File: config.mk
export PLATFORM = asap7
export DESIGN_NAME = packet_build_engine_flat
export DESIGN_NICKNAME = d
export VERILOG_FILES = /design/src/rtl/packet_build_engine_if.sv /design/src/rtl/packet_build_engine.sv /design/src/flat_wrapper.sv
export SDC_FILE = /design/constraint.sdc
export NUM_CORES = 1
export LEC_CHECK = 0
export CAP_MARGIN = 20
export CORE_UTILIZATION = 64
export CORNER = TC
export CTS_BUF_LIST = BUFx16f_ASAP7_75t_R
export DETAILED_ROUTE_END_ITERATION = 8
export DONT_BUFFER_PORTS = 1
export PLACE_DENSITY = 0.82
export SETUP_SLACK_MARGIN = 10.0
export SYNTH_ARGS = -nofsm -noshare
export SYNTH_HDL_FRONTEND = slang
export SYNTH_SLANG_ARGS = --single-unit
File: constraint.sdc
# times in ps, capacitances in fF
create_clock -name clk -period 420 [get_ports clk]
set_input_delay 84 -clock clk [delete_from_list [all_inputs] [get_ports clk]]
set_output_delay 84 -clock clk [all_outputs]
set_load 5 [all_outputs]
File: src/rtl/packet_build_engine_if.sv
// ----------------------------------------------------------------------------
// packet_build_engine_if
// Purpose : bundles the read channel (input memory -> engine) and the write
//           channel (engine -> output memory) used by packet_build_engine.
// Signals : rdata/rvalid/rlast/rready  read data beat handshake
//           wdata/wvalid/wlast/wready  write data beat handshake
// Modports: master - the packet engine (drives rready and the write beat)
//           slave  - the memory side / environment
// ----------------------------------------------------------------------------
interface packet_build_engine_if;
  logic [31:0] rdata;
  logic        rvalid;
  logic        rlast;
  logic        rready;
  logic [31:0] wdata;
  logic        wvalid;
  logic        wlast;
  logic        wready;

  modport master (
    input  rdata, rvalid, rlast, wready,
    output rready, wdata, wvalid, wlast
  );

  modport slave (
    output rdata, rvalid, rlast, wready,
    input  rready, wdata, wvalid, wlast
  );
endinterface

File: src/rtl/packet_build_engine.sv
// ----------------------------------------------------------------------------
// packet_build_engine
// Purpose : per accepted start, reads NW 32-bit words, extracts the payload
//           bytes of the selected lanes, prepends a 2-byte header
//           ({data_sel, byte_cnt}, hdr_id), optionally appends a CRC8 of the
//           payload, and writes the packet out as 32-bit words. Output byte
//           k+2 always carries payload byte k.
// Config  : define CRC_APPEND_EN to append the CRC8 byte (poly CRC_POLY,
//           init 0, MSB-first, no reflection, no final XOR). Without it the
//           CRC state and logic are absent.
// Ports   : clk       clock
//           reset     asynchronous active-low reset
//           start     one-cycle request, sampled only in IDLE
//           byte_cnt  address of the last input byte (0..15)
//           data_sel  lane mode: 0 lane0, 1 lanes 0-1, others all lanes
//           hdr_id    header byte 1
//           busy      high from accepted start until done
//           done      one-cycle pulse after the final write handshake
//           err       sticky rlast mismatch flag, cleared on next start
//           bus       read/write channels (master modport)
// ----------------------------------------------------------------------------
module packet_build_engine #(
  parameter int          MAX_WORDS = 4,
  parameter logic [7:0]  CRC_POLY  = 8'h07
) (
  input  logic                       clk,
  input  logic                       reset,
  input  logic                       start,
  input  logic [3:0]                 byte_cnt,
  input  logic [3:0]                 data_sel,
  input  logic [7:0]                 hdr_id,
  output logic                       busy,
  output logic                       done,
  output logic                       err,
  packet_build_engine_if.master      bus
);

  localparam int PAY_BYTES = MAX_WORDS * 4;

`ifdef CRC_APPEND_EN
  typedef enum logic [2:0] {S_IDLE, S_READ, S_CRC, S_WRITE, S_DONE} state_t;
`else
  typedef enum logic [2:0] {S_IDLE, S_READ, S_WRITE, S_DONE} state_t;
`endif

  state_t      r_state;
  logic [3:0]  r_bc;
  logic [3:0]  r_ds;
  logic [7:0]  r_hdr;
  logic [1:0]  r_mode;
  logic [1:0]  r_beat;
  logic [7:0]  r_pay [PAY_BYTES];
  logic [2:0]  r_widx;
  logic        r_rready;
  logic        r_wvalid;
  logic        r_wlast;
  logic [31:0] r_wdata;
  logic        r_busy;
  logic        r_done;
  logic        r_err;
`ifdef CRC_APPEND_EN
  logic [7:0]  r_crc;
  logic [3:0]  r_cidx;
`endif

  logic [1:0]  w_nw_m1;
  logic [4:0]  w_len;
  logic [4:0]  w_total;
  logic [2:0]  w_nwords;
  logic [2:0]  w_widx_nxt;
  logic [31:0] w_word;

`ifdef CRC_APPEND_EN
  function automatic logic [7:0] crc8_update(input logic [7:0] c, input logic [7:0] d);
    logic [7:0] v;
    v = c ^ d;
    for (int i = 0; i < 8; i++) begin
      v = v[7] ? ({v[6:0], 1'b0} ^ CRC_POLY) : {v[6:0], 1'b0};
    end
    return v;
  endfunction
`endif

  // Byte n of the assembled output stream: header, payload, [CRC], zero pad.
  // The payload index n-2 is taken modulo 16, which is exact for n in 2..17.
  function automatic logic [7:0] out_byte(input logic [4:0] n);
    if (n == 5'd0)
      return {r_ds, r_bc};
    else if (n == 5'd1)
      return r_hdr;
    else if (n < w_len + 5'd2)
      return r_pay[n[3:0] - 4'd2];
`ifdef CRC_APPEND_EN
    else if (n == w_len + 5'd2)
      return r_crc;
`endif
    else
      return 8'h00;
  endfunction

  assign w_nw_m1 = r_bc[3:2];

  always_comb begin
    w_len = 5'd0;
    case (r_mode)
      2'd0:    w_len = {3'b000, r_bc[3:2]} + 5'd1;
      2'd1:    w_len = {2'b00, r_bc[3:2], 1'b0} + {4'b0000, (r_bc[1:0] != 2'b00)} + 5'd1;
      default: w_len = {1'b0, r_bc} + 5'd1;
    endcase
  end

`ifdef CRC_APPEND_EN
  assign w_total = w_len + 5'd3;
`else
  assign w_total = w_len + 5'd2;
`endif

  assign w_nwords   = 3'((w_total + 5'd3) >> 2);
  // Word to load next: word 0 on the first WRITE cycle, else the successor.
  assign w_widx_nxt = r_wvalid ? (r_widx + 3'd1) : 3'd0;

  always_comb begin
    w_word = {out_byte({w_widx_nxt, 2'd3}), out_byte({w_widx_nxt, 2'd2}),
              out_byte({w_widx_nxt, 2'd1}), out_byte({w_widx_nxt, 2'd0})};
  end

  always_ff @(posedge clk or negedge reset) begin
    if (!reset) begin
      r_state  <= S_IDLE;
      r_bc     <= '0;
      r_ds     <= '0;
      r_hdr    <= '0;
      r_mode   <= '0;
      r_beat   <= '0;
      r_widx   <= '0;
      r_rready <= 1'b0;
      r_wvalid <= 1'b0;
      r_wlast  <= 1'b0;
      r_wdata  <= '0;
      r_busy   <= 1'b0;
      r_done   <= 1'b0;
      r_err    <= 1'b0;
      for (int i = 0; i < PAY_BYTES; i++) r_pay[i] <= '0;
`ifdef CRC_APPEND_EN
      r_crc    <= '0;
      r_cidx   <= '0;
`endif
    end else begin
      r_done <= 1'b0;
      case (r_state)
        S_IDLE: begin
          if (start) begin
            r_bc     <= byte_cnt;
            r_ds     <= data_sel;
            r_hdr    <= hdr_id;
            r_mode   <= (data_sel == 4'd0) ? 2'd0 : (data_sel == 4'd1) ? 2'd1 : 2'd2;
            r_err    <= 1'b0;
            r_busy   <= 1'b1;
            r_rready <= 1'b1;
            r_beat   <= '0;
            r_widx   <= '0;
`ifdef CRC_APPEND_EN
            r_crc    <= '0;
            r_cidx   <= '0;
`endif
            r_state  <= S_READ;
          end
        end

        S_READ: begin
          if (bus.rvalid && r_rready) begin
            case (r_mode)
              2'd0: r_pay[{2'b00, r_beat}] <= bus.rdata[7:0];
              2'd1: begin
                r_pay[{1'b0, r_beat, 1'b0}] <= bus.rdata[7:0];
                r_pay[{1'b0, r_beat, 1'b1}] <= bus.rdata[15:8];
              end
              default: begin
                r_pay[{r_beat, 2'd0}] <= bus.rdata[7:0];
                r_pay[{r_beat, 2'd1}] <= bus.rdata[15:8];
                r_pay[{r_beat, 2'd2}] <= bus.rdata[23:16];
                r_pay[{r_beat, 2'd3}] <= bus.rdata[31:24];
              end
            endcase
            // rlast is only checked, never used to end the read
            if (bus.rlast != (r_beat == w_nw_m1)) r_err <= 1'b1;
            if (r_beat == w_nw_m1) begin
              r_rready <= 1'b0;
`ifdef CRC_APPEND_EN
              r_state  <= S_CRC;
`else
              r_state  <= S_WRITE;
`endif
            end else begin
              r_beat <= r_beat + 2'd1;
            end
          end
        end

`ifdef CRC_APPEND_EN
        S_CRC: begin
          r_crc  <= crc8_update(r_crc, r_pay[r_cidx]);
          r_cidx <= r_cidx + 4'd1;
          if ({1'b0, r_cidx} == w_len - 5'd1) r_state <= S_WRITE;
        end
`endif

        S_WRITE: begin
          if (!r_wvalid) begin
            r_wvalid <= 1'b1;
            r_wdata  <= w_word;
            r_widx   <= 3'd0;
            r_wlast  <= (w_nwords == 3'd1);
          end else if (bus.wready) begin
            if (r_wlast) begin
              r_wvalid <= 1'b0;
              r_wlast  <= 1'b0;
              r_done   <= 1'b1;
              r_busy   <= 1'b0;
              r_state  <= S_DONE;
            end else begin
              r_widx   <= r_widx + 3'd1;
              r_wdata  <= w_word;
              r_wlast  <= ((r_widx + 3'd2) == w_nwords);
            end
          end
        end

        S_DONE: begin
          r_state <= S_IDLE;
        end

        default: r_state <= S_IDLE;
      endcase
    end
  end

  assign bus.rready = r_rready;
  assign bus.wvalid = r_wvalid;
  assign bus.wlast  = r_wlast;
  assign bus.wdata  = r_wdata;
  assign busy       = r_busy;
  assign done       = r_done;
  assign err        = r_err;

endmodule

File: src/flat_wrapper.sv
// flat-port wrapper written by rule: the top's interface ports become plain ports
module packet_build_engine_flat 
#(
  parameter int          MAX_WORDS = 4,
  parameter logic [7:0]  CRC_POLY  = 8'h07
)
  (clk, reset, start, byte_cnt, data_sel, hdr_id, busy, done, err, bus_rdata, bus_rvalid, bus_rlast, bus_wready, bus_rready, bus_wdata, bus_wvalid, bus_wlast);
  packet_build_engine_if bus_i ();
  input  logic clk;
  input  logic reset;
  input  logic start;
  input  logic [3:0] byte_cnt;
  input  logic [3:0] data_sel;
  input  logic [7:0] hdr_id;
  output logic busy;
  output logic done;
  output logic err;
  input wire logic [$bits(bus_i.rdata)-1:0] bus_rdata;
  input wire logic [$bits(bus_i.rvalid)-1:0] bus_rvalid;
  input wire logic [$bits(bus_i.rlast)-1:0] bus_rlast;
  input wire logic [$bits(bus_i.wready)-1:0] bus_wready;
  output wire logic [$bits(bus_i.rready)-1:0] bus_rready;
  output wire logic [$bits(bus_i.wdata)-1:0] bus_wdata;
  output wire logic [$bits(bus_i.wvalid)-1:0] bus_wvalid;
  output wire logic [$bits(bus_i.wlast)-1:0] bus_wlast;
  assign bus_i.rdata = bus_rdata;
  assign bus_i.rvalid = bus_rvalid;
  assign bus_i.rlast = bus_rlast;
  assign bus_i.wready = bus_wready;
  assign bus_rready = bus_i.rready;
  assign bus_wdata = bus_i.wdata;
  assign bus_wvalid = bus_i.wvalid;
  assign bus_wlast = bus_i.wlast;
  packet_build_engine #(.MAX_WORDS(MAX_WORDS), .CRC_POLY(CRC_POLY)) u_core (.clk(clk), .reset(reset), .start(start), .byte_cnt(byte_cnt), .data_sel(data_sel), .hdr_id(hdr_id), .busy(busy), .done(done), .err(err), .bus(bus_i));
endmodule
==> flow_metrics.py, run 1 <==
metrics = {
    "die": {
        "die-height_um": 17.54,
        "io_pins": 92,
        "die_w_um": 17.54,
        "core.rowCount": 57,
        "die_area_um2": 307.8,
        "coreArea_um2": 238.5,
        "start_util_pct": 64.84,
    },
    "logic_synthesis": {
        "avgSynthCellArea_um2": 0.1425,
        "synth_area_leaders": "DFFASRHQNx1 47%, AO21x1 11%, NOR2x1 6.1%, BUFx2 4.1%, AND2x2 2.9%",
        "ys.flop_type": "DFFASRHQNx1",
        "syn_inst": 1085,
        "synth-async-reset-ratio_pct": 100.0,
        "yosys_register_bits": 191,
        "synthSimpleGateAreaFrac_pct": 17.62,
        "synth_comb_area_leader": "compound AO/OA/AOI/OAI gates",
        "syn_area_um2": 154.7,
        "yosysSeqAreaShare_pct": 46.82,
        "yosys.area.top_type": "DFFASRHQNx1",
        "synth_compound_area_share_pct": 27.23,
        "yosys.area_share.xor_xnor_pct": 1.348,
        "ys_types": 36,
        "synth_top_area_share_pct": 46.82,
        "yosysWarnings": 1,
        "synthAdderAreaFrac_pct": 0,
    },
    "worst_setup_path": {
        "critical-path-top-delay-family": "simple AND/OR/NAND/NOR gates",
        "cp-end-kind": "flip-flop",
        "critical_path_class": "reg2reg",
        "worst-r2r-setup-slack_ps": 36,
        "slowest_delay_ps": 73,
        "crit_fanout": 8,
        "critPathLaunchType": "flip-flop",
        "path_cells": "AND3x1 -> OR4x2 -> OA211x2 -> OA222x2 -> OR3x1 -> BUFx3 -> NAND3x2 -> OAI22x1",
        "rr_worst_depth": 8,
        "cp.buffers_inverters": 1,
        "reg2reg_to": "u_core.bus.wdata[21]",
        "reg2reg_from": "u_core.r_bc[0]",
        "critPathLaunch": "u_core.r_bc[0]",
        "worst_path_max_delay_cell": "DFFASRHQNx1",
        "worstPathRequired_ps": 470,
        "arrival_ps": 434,
    },
    "power_and_ir_drop": {
        "cellLeakagePower_uw": 0.1132,
        "finalPower_uw": 3285,
        "p_per_area_nw_per_um2": 19320,
        "irDropWorstVdd_mv": 7.804,
    },
    "clocking": {
        "cts_buffers": 17,
        "cts_tree": "built",
        "post_cts.repair.setup_buffers": 0,
        "htree_num_levels": 4,
        "clkLatencyLatePin_ps": 65,
        "cts_root_buf": "BUFx16f",
        "hold_buffers": 0,
        "clkSinkCount": 191,
        "cts_resized": 0,
        "clockBufferDepth": 2,
        "cts.clk_slew.worst_paths_ps": 14,
    },
    "global_routing": {
        "grt_max_degree": 192,
        "grt_pass1_wl_mm": 5.293,
        "grt_pass1_vias": 9901,
        "grt_usage_pct": 13.63,
        "overflow": 0,
    },
    "route": {
        "antenna_left": 0,
        "first_pass_iters": 4,
        "drc": 0,
        "via_count": 11170,
        "avgViaCountPerCell": 8.150,
        "wl_per_cell_um": 2.503,
        "totalWireLength_mm": 3.431,
        "drt_iter0_markers": 332,
    },
    "sta": {
        "setup_viol": 0,
        "rsz0062_at_grt": "no",
        "layout_min_cycle_time_ps": 383.6,
        "fmax_mhz": 2607,
        "finClkSkew_ps": 10.14,
        "hold_violations": 0,
        "worst_pin_slew_ps": 310.3,
        "period_share_pct": 91.33,
        "relSlewSlack_pct": 3.019,
        "fin_setup_tns_ps": 0,
        "drv_slew": 0,
    },
    "final_layout": {
        "area_delta_synth_final_pct": 9.909,
        "drive_gt1_share_pct": 19.49,
        "final_nets": 1300,
        "layout_common_cells": "191 x DFFASRHQNx1, 191 x TIEHIx1, 188 x AO21x1, 108 x NOR2x1, 99 x INVx1",
        "diodes": 0,
    },
    "job": {
        "drv_cap": 0,
    },
    "status": {
        "outcome": "finished, final reports clean",
    },
    "place": {
        "dp_hpwl_mm": 2.424,
        "io_buffers": 0,
        "gp_congestion": 0.6063,
    },
    "hold_path": {
        "hp-class": "in2async",
    },
}
[kinds of logic (layout without fill, tap and decap cells)]
logic type | count (synthesis) | after routing
AND/OR/NAND/NOR | 303 | 303
buffers and inverters | 184 | 166
other | 1 | 191
AO/OA/AOI/OAI | 393 | 393
flip-flops | 191 | 191
XOR/XNOR | 13 | 13
[metal layers]
metal	global-route usage [%]	routed length, µm	vias to the layer above
M7	0	0	-
M6	0	0	0
M5	2.974	108	0
M4	4.349	584	102
M3	27.44	1671	1071
M2	32.42	1066	6085
M1	-	-	3916
[worst max path at each step]
stage,to,cells past startpoint
6_report,u_core.bus.wdata[21],8
5_1_grt,u_core.bus.wdata[21],8
4_1_cts,u_core.bus.wdata[17],8
3_5_place_dp,u_core.bus.wdata[21],8
3_3_place_gp,u_core.bus.wdata[22],8
2_1_floorplan,u_core.bus.wdata[10],9
[area by class of cell]
type | instances | area [µm²]
tie cells | 191 | 8.354
well taps | 114 | 3.324
inverters | 96 | 4.199
repair buffers | 40 | 3.849
clock buffers | 17 | 5.453
fillers | 1222 | 68.54
multi-input cells | 709 | 71.44
flip-flops and latches | 191 | 72.40
clock inverters | 13 | 0.9477
[synth_stat cells, types with 2 or more instances]
| cell type | instances |
|---|---|
| DFFASRHQNx1 | 191 |
| AO21x1 | 188 |
| NOR2x1 | 108 |
| INVx1 | 96 |
| BUFx2 | 86 |
| AND2x2 | 52 |
| OR3x1 | 45 |
| AND3x1 | 43 |
| OA21x2 | 37 |
| OA211x2 | 32 |
| NAND2x1 | 31 |
| OAI21x1 | 22 |
| AO222x2 | 21 |
| AO32x1 | 19 |
| AOI21x1 | 19 |
| AO22x1 | 17 |
| OAI22x1 | 16 |
| AND4x1 | 12 |
| XNOR2x2 | 10 |
| OA22x2 | 9 |
| AO21x2 | 8 |
| XOR2x2 | 3 |
| AND5x1 | 2 |
| AO221x1 | 2 |
| BUFx6f | 2 |
| NAND3x1 | 2 |
| OR2x2 | 2 |
| OR4x1 | 2 |
[report_power, final]
group / switching [µW] / leakage, µW / internal (µW) / total, µW
Clock: 215 / 0.00969 / 288 / 503
Sequential: 187 / 0.0339 / 911 / 1100
Combinational: 854 / 0.0696 / 830 / 1680
[worst register-to-register path, stage delays in order, from the launching register on]
cell	delay, ps
DFFASRHQNx1	73
AND3x1	24
OR4x2	55
OA211x2	50
OA222x2	34
OR3x1	44
BUFx3	34
NAND3x2	36
OAI22x1	22
[metrics by stage]
stage	hold slack [ps]	util (%)	cell area [µm²]	setup WS, ps	cells
3_5_place_dp	57.23	68.58	163.6	44.63	1341
4_1_cts	3.917	71.26	170.0	40.92	1371
2_1_floorplan	55.02	-	163.0	75.50	1275
3_3_place_gp	56.43	68.58	163.6	49.67	1341
6_report	3.522	71.26	170.0	36.42	1371
5_1_grt	0.3592	71.26	170.0	24.96	1371
[flip-flops by register name (all words and copies together), names as in the netlist, 2 cells and up]
name              cells
u_core.r_pay        128
u_core.bus.wdata     32
u_core.r_hdr          8
u_core.r_bc           4
u_core.r_ds           4
u_core.r_widx         3
u_core.r_beat         2
u_core.r_mode         2
u_core.r_state        2
(Power assumes the default switching activity.)
==> run 2: changes to the inputs <==
CORE_ASPECT_RATIO = 0.6   (was default)
==> flow_metrics.py, run 2 (synthesis results as in run 1) <==
metrics = {
    "worst_setup_path": {
        "reg2reg_from": "u_core.r_widx[0]",
        "critical_path_class": "reg2reg",
        "worst-r2r-setup-slack_ps": 32,
        "path_cells": "BUFx3 -> NOR3x1 -> OR3x1 -> XNOR2x2 -> AO21x1 -> OR4x1 -> AND4x2 -> AO21x2",
        "worst_path_max_delay_cell": "DFFASRHQNx1",
        "reg2reg_to": "u_core.bus.wdata[15]",
        "arrival_ps": 430,
        "worstPathRequired_ps": 461,
        "cp-end-kind": "flip-flop",
        "rr_worst_depth": 8,
        "critPathLaunchType": "flip-flop",
        "slowest_delay_ps": 83,
        "crit_fanout": 11,
    },
    "job": {
        "drv_cap": 0,
    },
    "power_and_ir_drop": {
        "p_clk_share_pct": 15.5,
        "p_per_area_nw_per_um2": 19400,
        "seqPwrFrac_pct": 33.5,
        "intPower_uw": 2020,
        "switching_share_pct": 38.43,
        "cellLeakagePower_uw": 0.1125,
        "finalPower_uw": 3280,
        "irDropWorstVdd_mv": 7.245,
        "p_sw_uw": 1261,
        "p_comb_share_pct": 51.0,
    },
    "clocking": {
        "htree_num_levels": 4,
        "cts_buffers": 17,
        "clkLatencyLatePin_ps": 63,
        "cts_tree": "built",
        "cts.clk_slew.worst_paths_ps": 14,
        "clkSinkCount": 191,
        "cts_resized": 0,
        "clockBufferDepth": 2,
        "cts_root_buf": "BUFx16f",
    },
    "global_routing": {
        "grt_pass1_wl_mm": 5.307,
        "overflow": 0,
        "grt_usage_pct": 13.70,
        "grt_pass1_vias": 9728,
        "grt_max_degree": 192,
    },
    "final_layout": {
        "layout_common_cells": "191 x DFFASRHQNx1, 191 x TIEHIx1, 188 x AO21x1, 108 x NOR2x1, 100 x INVx1",
        "regMostFlops": "u_core.r_pay",
        "area_delta_synth_final_pct": 9.324,
        "final_nets": 1295,
        "drive_gt1_share_pct": 19.22,
        "largest_register_ffs": 128,
        "diodes": 0,
    },
    "place": {
        "io_buffers": 0,
        "gp_congestion": 0.6043,
        "dp_hpwl_mm": 2.432,
    },
    "route": {
        "via_count": 11290,
        "antenna_left": 0,
        "totalWireLength_mm": 3.500,
        "avgViaCountPerCell": 8.412,
        "drt_iter0_markers": 414,
        "wl_per_cell_um": 2.608,
        "first_pass_iters": 4,
        "drc": 0,
    },
    "sta": {
        "finClkSkew_ps": 7.220,
        "period_share_pct": 92.43,
        "setup_viol": 0,
        "drv_slew": 0,
        "fin_setup_tns_ps": 0,
        "worst_pin_slew_ps": 224.0,
        "relSlewSlack_pct": 29.99,
        "layout_min_cycle_time_ps": 388.2,
        "rsz0062_at_grt": "no",
        "hold_violations": 0,
        "fmax_mhz": 2576,
    },
    "die": {
        "core.rowCount": 44,
        "coreArea_um2": 238.0,
        "start_util_pct": 64.98,
        "die-height_um": 14.04,
        "die_area_um2": 309.9,
        "io_pins": 92,
        "die_w_um": 22.07,
    },
    "status": {
        "outcome": "finished, final reports clean",
    },
    "hold_path": {
        "hp-class": "in2async",
    },
}
run 2: cell count changes in the layout (fill, tap and decap cells not counted):
cell	change
INVx3	-4
INVx2	+3
BUFx2	+2
INVx1	+1
BUFx24	+1
INVx4	+2
BUFx3	-6
BUFx6f	-2
INVx6	-1
INVx5	+1
run 2: timing repair:
action	4_1_cts	5_1_grt
endpoints found under the hold margin	0	40
setup buffers	0	0
hold buffers	0	2
run 2: worst max-delay path, delay by kind of cell, from the launching register on:
family / cells / cell delay [ps]
simple gates: 4 / 148
flops: 1 / 83
xor+xnor: 1 / 36
compound gates: 2 / 52
buf+inv: 1 / 41
run 2: cell type report:
cell class	instances	area [µm²]
multi-input combinational	709	71.44
tap	88	2.566
clock buffer	17	5.453
fill	1219	68.93
sequential	191	72.40
tie	191	8.354
clock inverter	15	1.035
inverter	96	4.199
timing repair buffer	35	3.616
run 2: worst max-delay path by stage:
stage	startpoint	endpoint	slack (ps)	cells after the start
floorplan	u_core.r_bc[0]	u_core.bus.wdata[10]	76	9
global placement	u_core.r_widx[0]	u_core.bus.wdata[15]	51	8
detailed placement	u_core.r_widx[0]	u_core.bus.wdata[15]	47	8
CTS	u_core.r_widx[0]	u_core.bus.wdata[15]	42	8
global route	u_core.r_state[0]	u_core.r_pay[103]	29	7
finish	u_core.r_widx[0]	u_core.bus.wdata[15]	32	8
run 2: power by group through the flow:
stage / Combinational, µW / Clock, µW / Sequential, µW
floorplan: 1510 / 0 / 1070
global placement: 1620 / 0 / 1100
detailed placement: 1640 / 0 / 1100
CTS: 1650 / 511 / 1100
global route: 1740 / 528 / 1110
finish: 1670 / 510 / 1100
run 2: metal layers:
metal,vias up,GRT usage [%],wire length (µm)
M5,0,3.235,99
M1,3908,-,-
M4,120,5.916,649
M2,6126,35.29,1197
M6,0,0,0
M3,1135,23.70,1553
M7,-,0,0
run 2: through the flow:
step                      setup WS, ps  cells  utilization (%)  hold slack [ps]  area (µm²)
after floorplan                  75.50   1275                -            55.02       163.0
after global routing             28.93   1342            71.04            21.63       169.1
after CTS                        42.24   1339            70.79            3.737       168.5
after global placement           50.70   1307            68.07            56.54       162.0
after detailed placement         46.79   1307            68.07            57.02       162.0
final                            31.79   1342            71.04            22.17       169.1
==> run 3: changes to the inputs <==
CORE_MARGIN = 1   (was default)
MAX_ROUTING_LAYER = M5   (was default)
==> flow_metrics.py, run 3 (synthesis results as in run 1) <==
metrics = {
    "place": {
        "preCtsSetupSlack_ps": 47.03,
        "io_buffers": 0,
        "gp_congestion": 0.6659,
        "dp_hpwl_mm": 2.398,
    },
    "final_layout": {
        "final_nets": 1292,
        "drive_gt1_share_pct": 19.20,
        "regMostFlops": "u_core.r_pay",
        "diodes": 0,
        "final.fill_count": 1253,
        "layout_common_cells": "191 x DFFASRHQNx1, 191 x TIEHIx1, 188 x AO21x1, 108 x NOR2x1, 97 x INVx1",
        "largest_register_ffs": 128,
        "area_delta_synth_final_pct": 8.919,
    },
    "worst_setup_path": {
        "critical_path_class": "reg2reg",
        "rr_worst_depth": 7,
        "arrival_ps": 425,
        "critPathLaunchType": "flip-flop",
        "worstPathRequired_ps": 461,
        "crit_fanout": 17,
        "cp-end-kind": "flip-flop",
    },
    "die": {
        "core.rowCount": 44,
        "die_w_um": 22.07,
        "io_pins": 92,
        "die_area_um2": 309.9,
        "die-height_um": 14.04,
        "start_util_pct": 64.98,
        "coreArea_um2": 238.0,
    },
    "clocking": {
        "hold_buffers": 0,
        "cts.clk_slew.worst_paths_ps": 14,
        "clkLatencyLatePin_ps": 65,
        "cts_tree": "built",
        "htree_num_levels": 4,
        "clkSinkCount": 191,
        "clockBufferDepth": 2,
        "cts_resized": 0,
        "post_cts.repair.setup_buffers": 0,
        "cts_buffers": 17,
        "cts_root_buf": "BUFx16f",
    },
    "sta": {
        "worst_pin_slew_ps": 308.4,
        "drv_slew": 0,
        "relSlewSlack_pct": 3.619,
        "fmax_mhz": 2608,
        "setup_viol": 0,
        "period_share_pct": 91.30,
        "layout_min_cycle_time_ps": 383.4,
        "postLayoutSetupSlackWorst_ps": 36.56,
        "finClkSkew_ps": 7.979,
        "fin_setup_tns_ps": 0,
        "rsz0062_at_grt": "no",
        "hold_violations": 0,
    },
    "status": {
        "outcome": "finished, final reports clean",
    },
    "global_routing": {
        "grt_pass1_vias": 9459,
        "grt_pass1_wl_mm": 5.242,
        "grt_max_degree": 192,
        "grt_usage_pct": 17.60,
        "overflow": 0,
    },
    "route": {
        "totalWireLength_mm": 3.429,
        "first_pass_iters": 4,
        "via_count": 11190,
        "wl_m3_mm": 1.490,
        "drc": 0,
        "m2Wirelength_mm": 1.211,
        "wl_m4_um": 617,
        "wl_per_cell_um": 2.563,
        "avgViaCountPerCell": 8.366,
        "antenna_left": 0,
        "drt_iter0_markers": 418,
    },
    "job": {
        "drv_cap": 0,
    },
    "power_and_ir_drop": {
        "cellLeakagePower_uw": 0.1116,
        "irDropWorstVdd_mv": 8.489,
        "p_per_area_nw_per_um2": 19360,
    },
    "hold_path": {
        "hp-class": "in2async",
    },
}
[run 3: cell types whose count changed in the layout (fill, tap and decap cells not counted)]
cell,change
BUFx2,-2
BUFx24,-1
INVx1,-3
INVx2,+3
INVx3,+1
INVx4,-3
INVx5,+1
[run 3: critical path, stage by stage, from the launching register on]
cell and delay, ps:
DFFASRHQNx1 60, INVx1 16, AND2x2 35, AND3x1 62, NAND2x1 48, NAND2x1 79
OA21x2 39, AO21x1 16
[run 3: worst paths after layout]
check,slack (ps),start,endpoint
max,37,u_core.r_state[0],u_core.r_pay[96]
min,2,reset,u_core.r_pay[20]
max reg2reg,37,u_core.r_state[0],u_core.r_pay[96]
min reg2reg,56,u_core.bus.rready,u_core.bus.rready
max in group asynchronous,322,reset,u_core.bus.wdata[1]
min in group clk,23,bus_rdata[16],u_core.r_pay[40]
[run 3: cell type report]
| cell class | count | area (µm²) | area share [%] |
|---|---|---|---|
| Clock buffer | 17 | 5.453 | 3.237 |
| Clock inverter | 14 | 0.9914 | 0.5886 |
| Inverter | 96 | 4.199 | 2.493 |
| Multi-Input combinational cell | 709 | 71.44 | 42.41 |
| Sequential cell | 191 | 72.40 | 42.98 |
| Tap cell | 88 | 2.566 | 1.523 |
| Tie cell | 191 | 8.354 | 4.960 |
| Timing Repair Buffer | 32 | 3.033 | 1.800 |
[run 3: where the power goes]
group	internal, µW	leakage [µW]	switching [µW]
clock network	288	0.00972	220
logic	819	0.0679	838
registers	911	0.0339	186
total	2020	0.112	1240
[run 3: layer usage]
layer | track usage (%) | part of all wire, % | vias to the layer above
M4 | 5.213 | 18 | 118
M3 | 22.93 | 43 | 1030
M2 | 35.98 | 35 | 6145
M6 | - | 0 | 0
M1 | - | - | 3901
M7 | - | 0 | -
M5 | 3.208 | 3.2 | 0
[run 3: metrics by stage]
| step | instances | instance area, µm² | hold slack [ps] | util, % | total power [µW] |
|---|---|---|---|---|---|
| floorplan | 1275 | 163.0 | 55.02 | - | 2584 |
| global placement | 1307 | 162.0 | 56.53 | 68.07 | 2722 |
| global route | 1338 | 168.4 | 0.07806 | 70.77 | 3361 |
| finish | 1338 | 168.4 | 2.372 | 70.77 | 3262 |
| detailed placement | 1307 | 162.0 | 56.80 | 68.07 | 2743 |
| CTS | 1338 | 168.4 | 2.337 | 70.77 | 3249 |
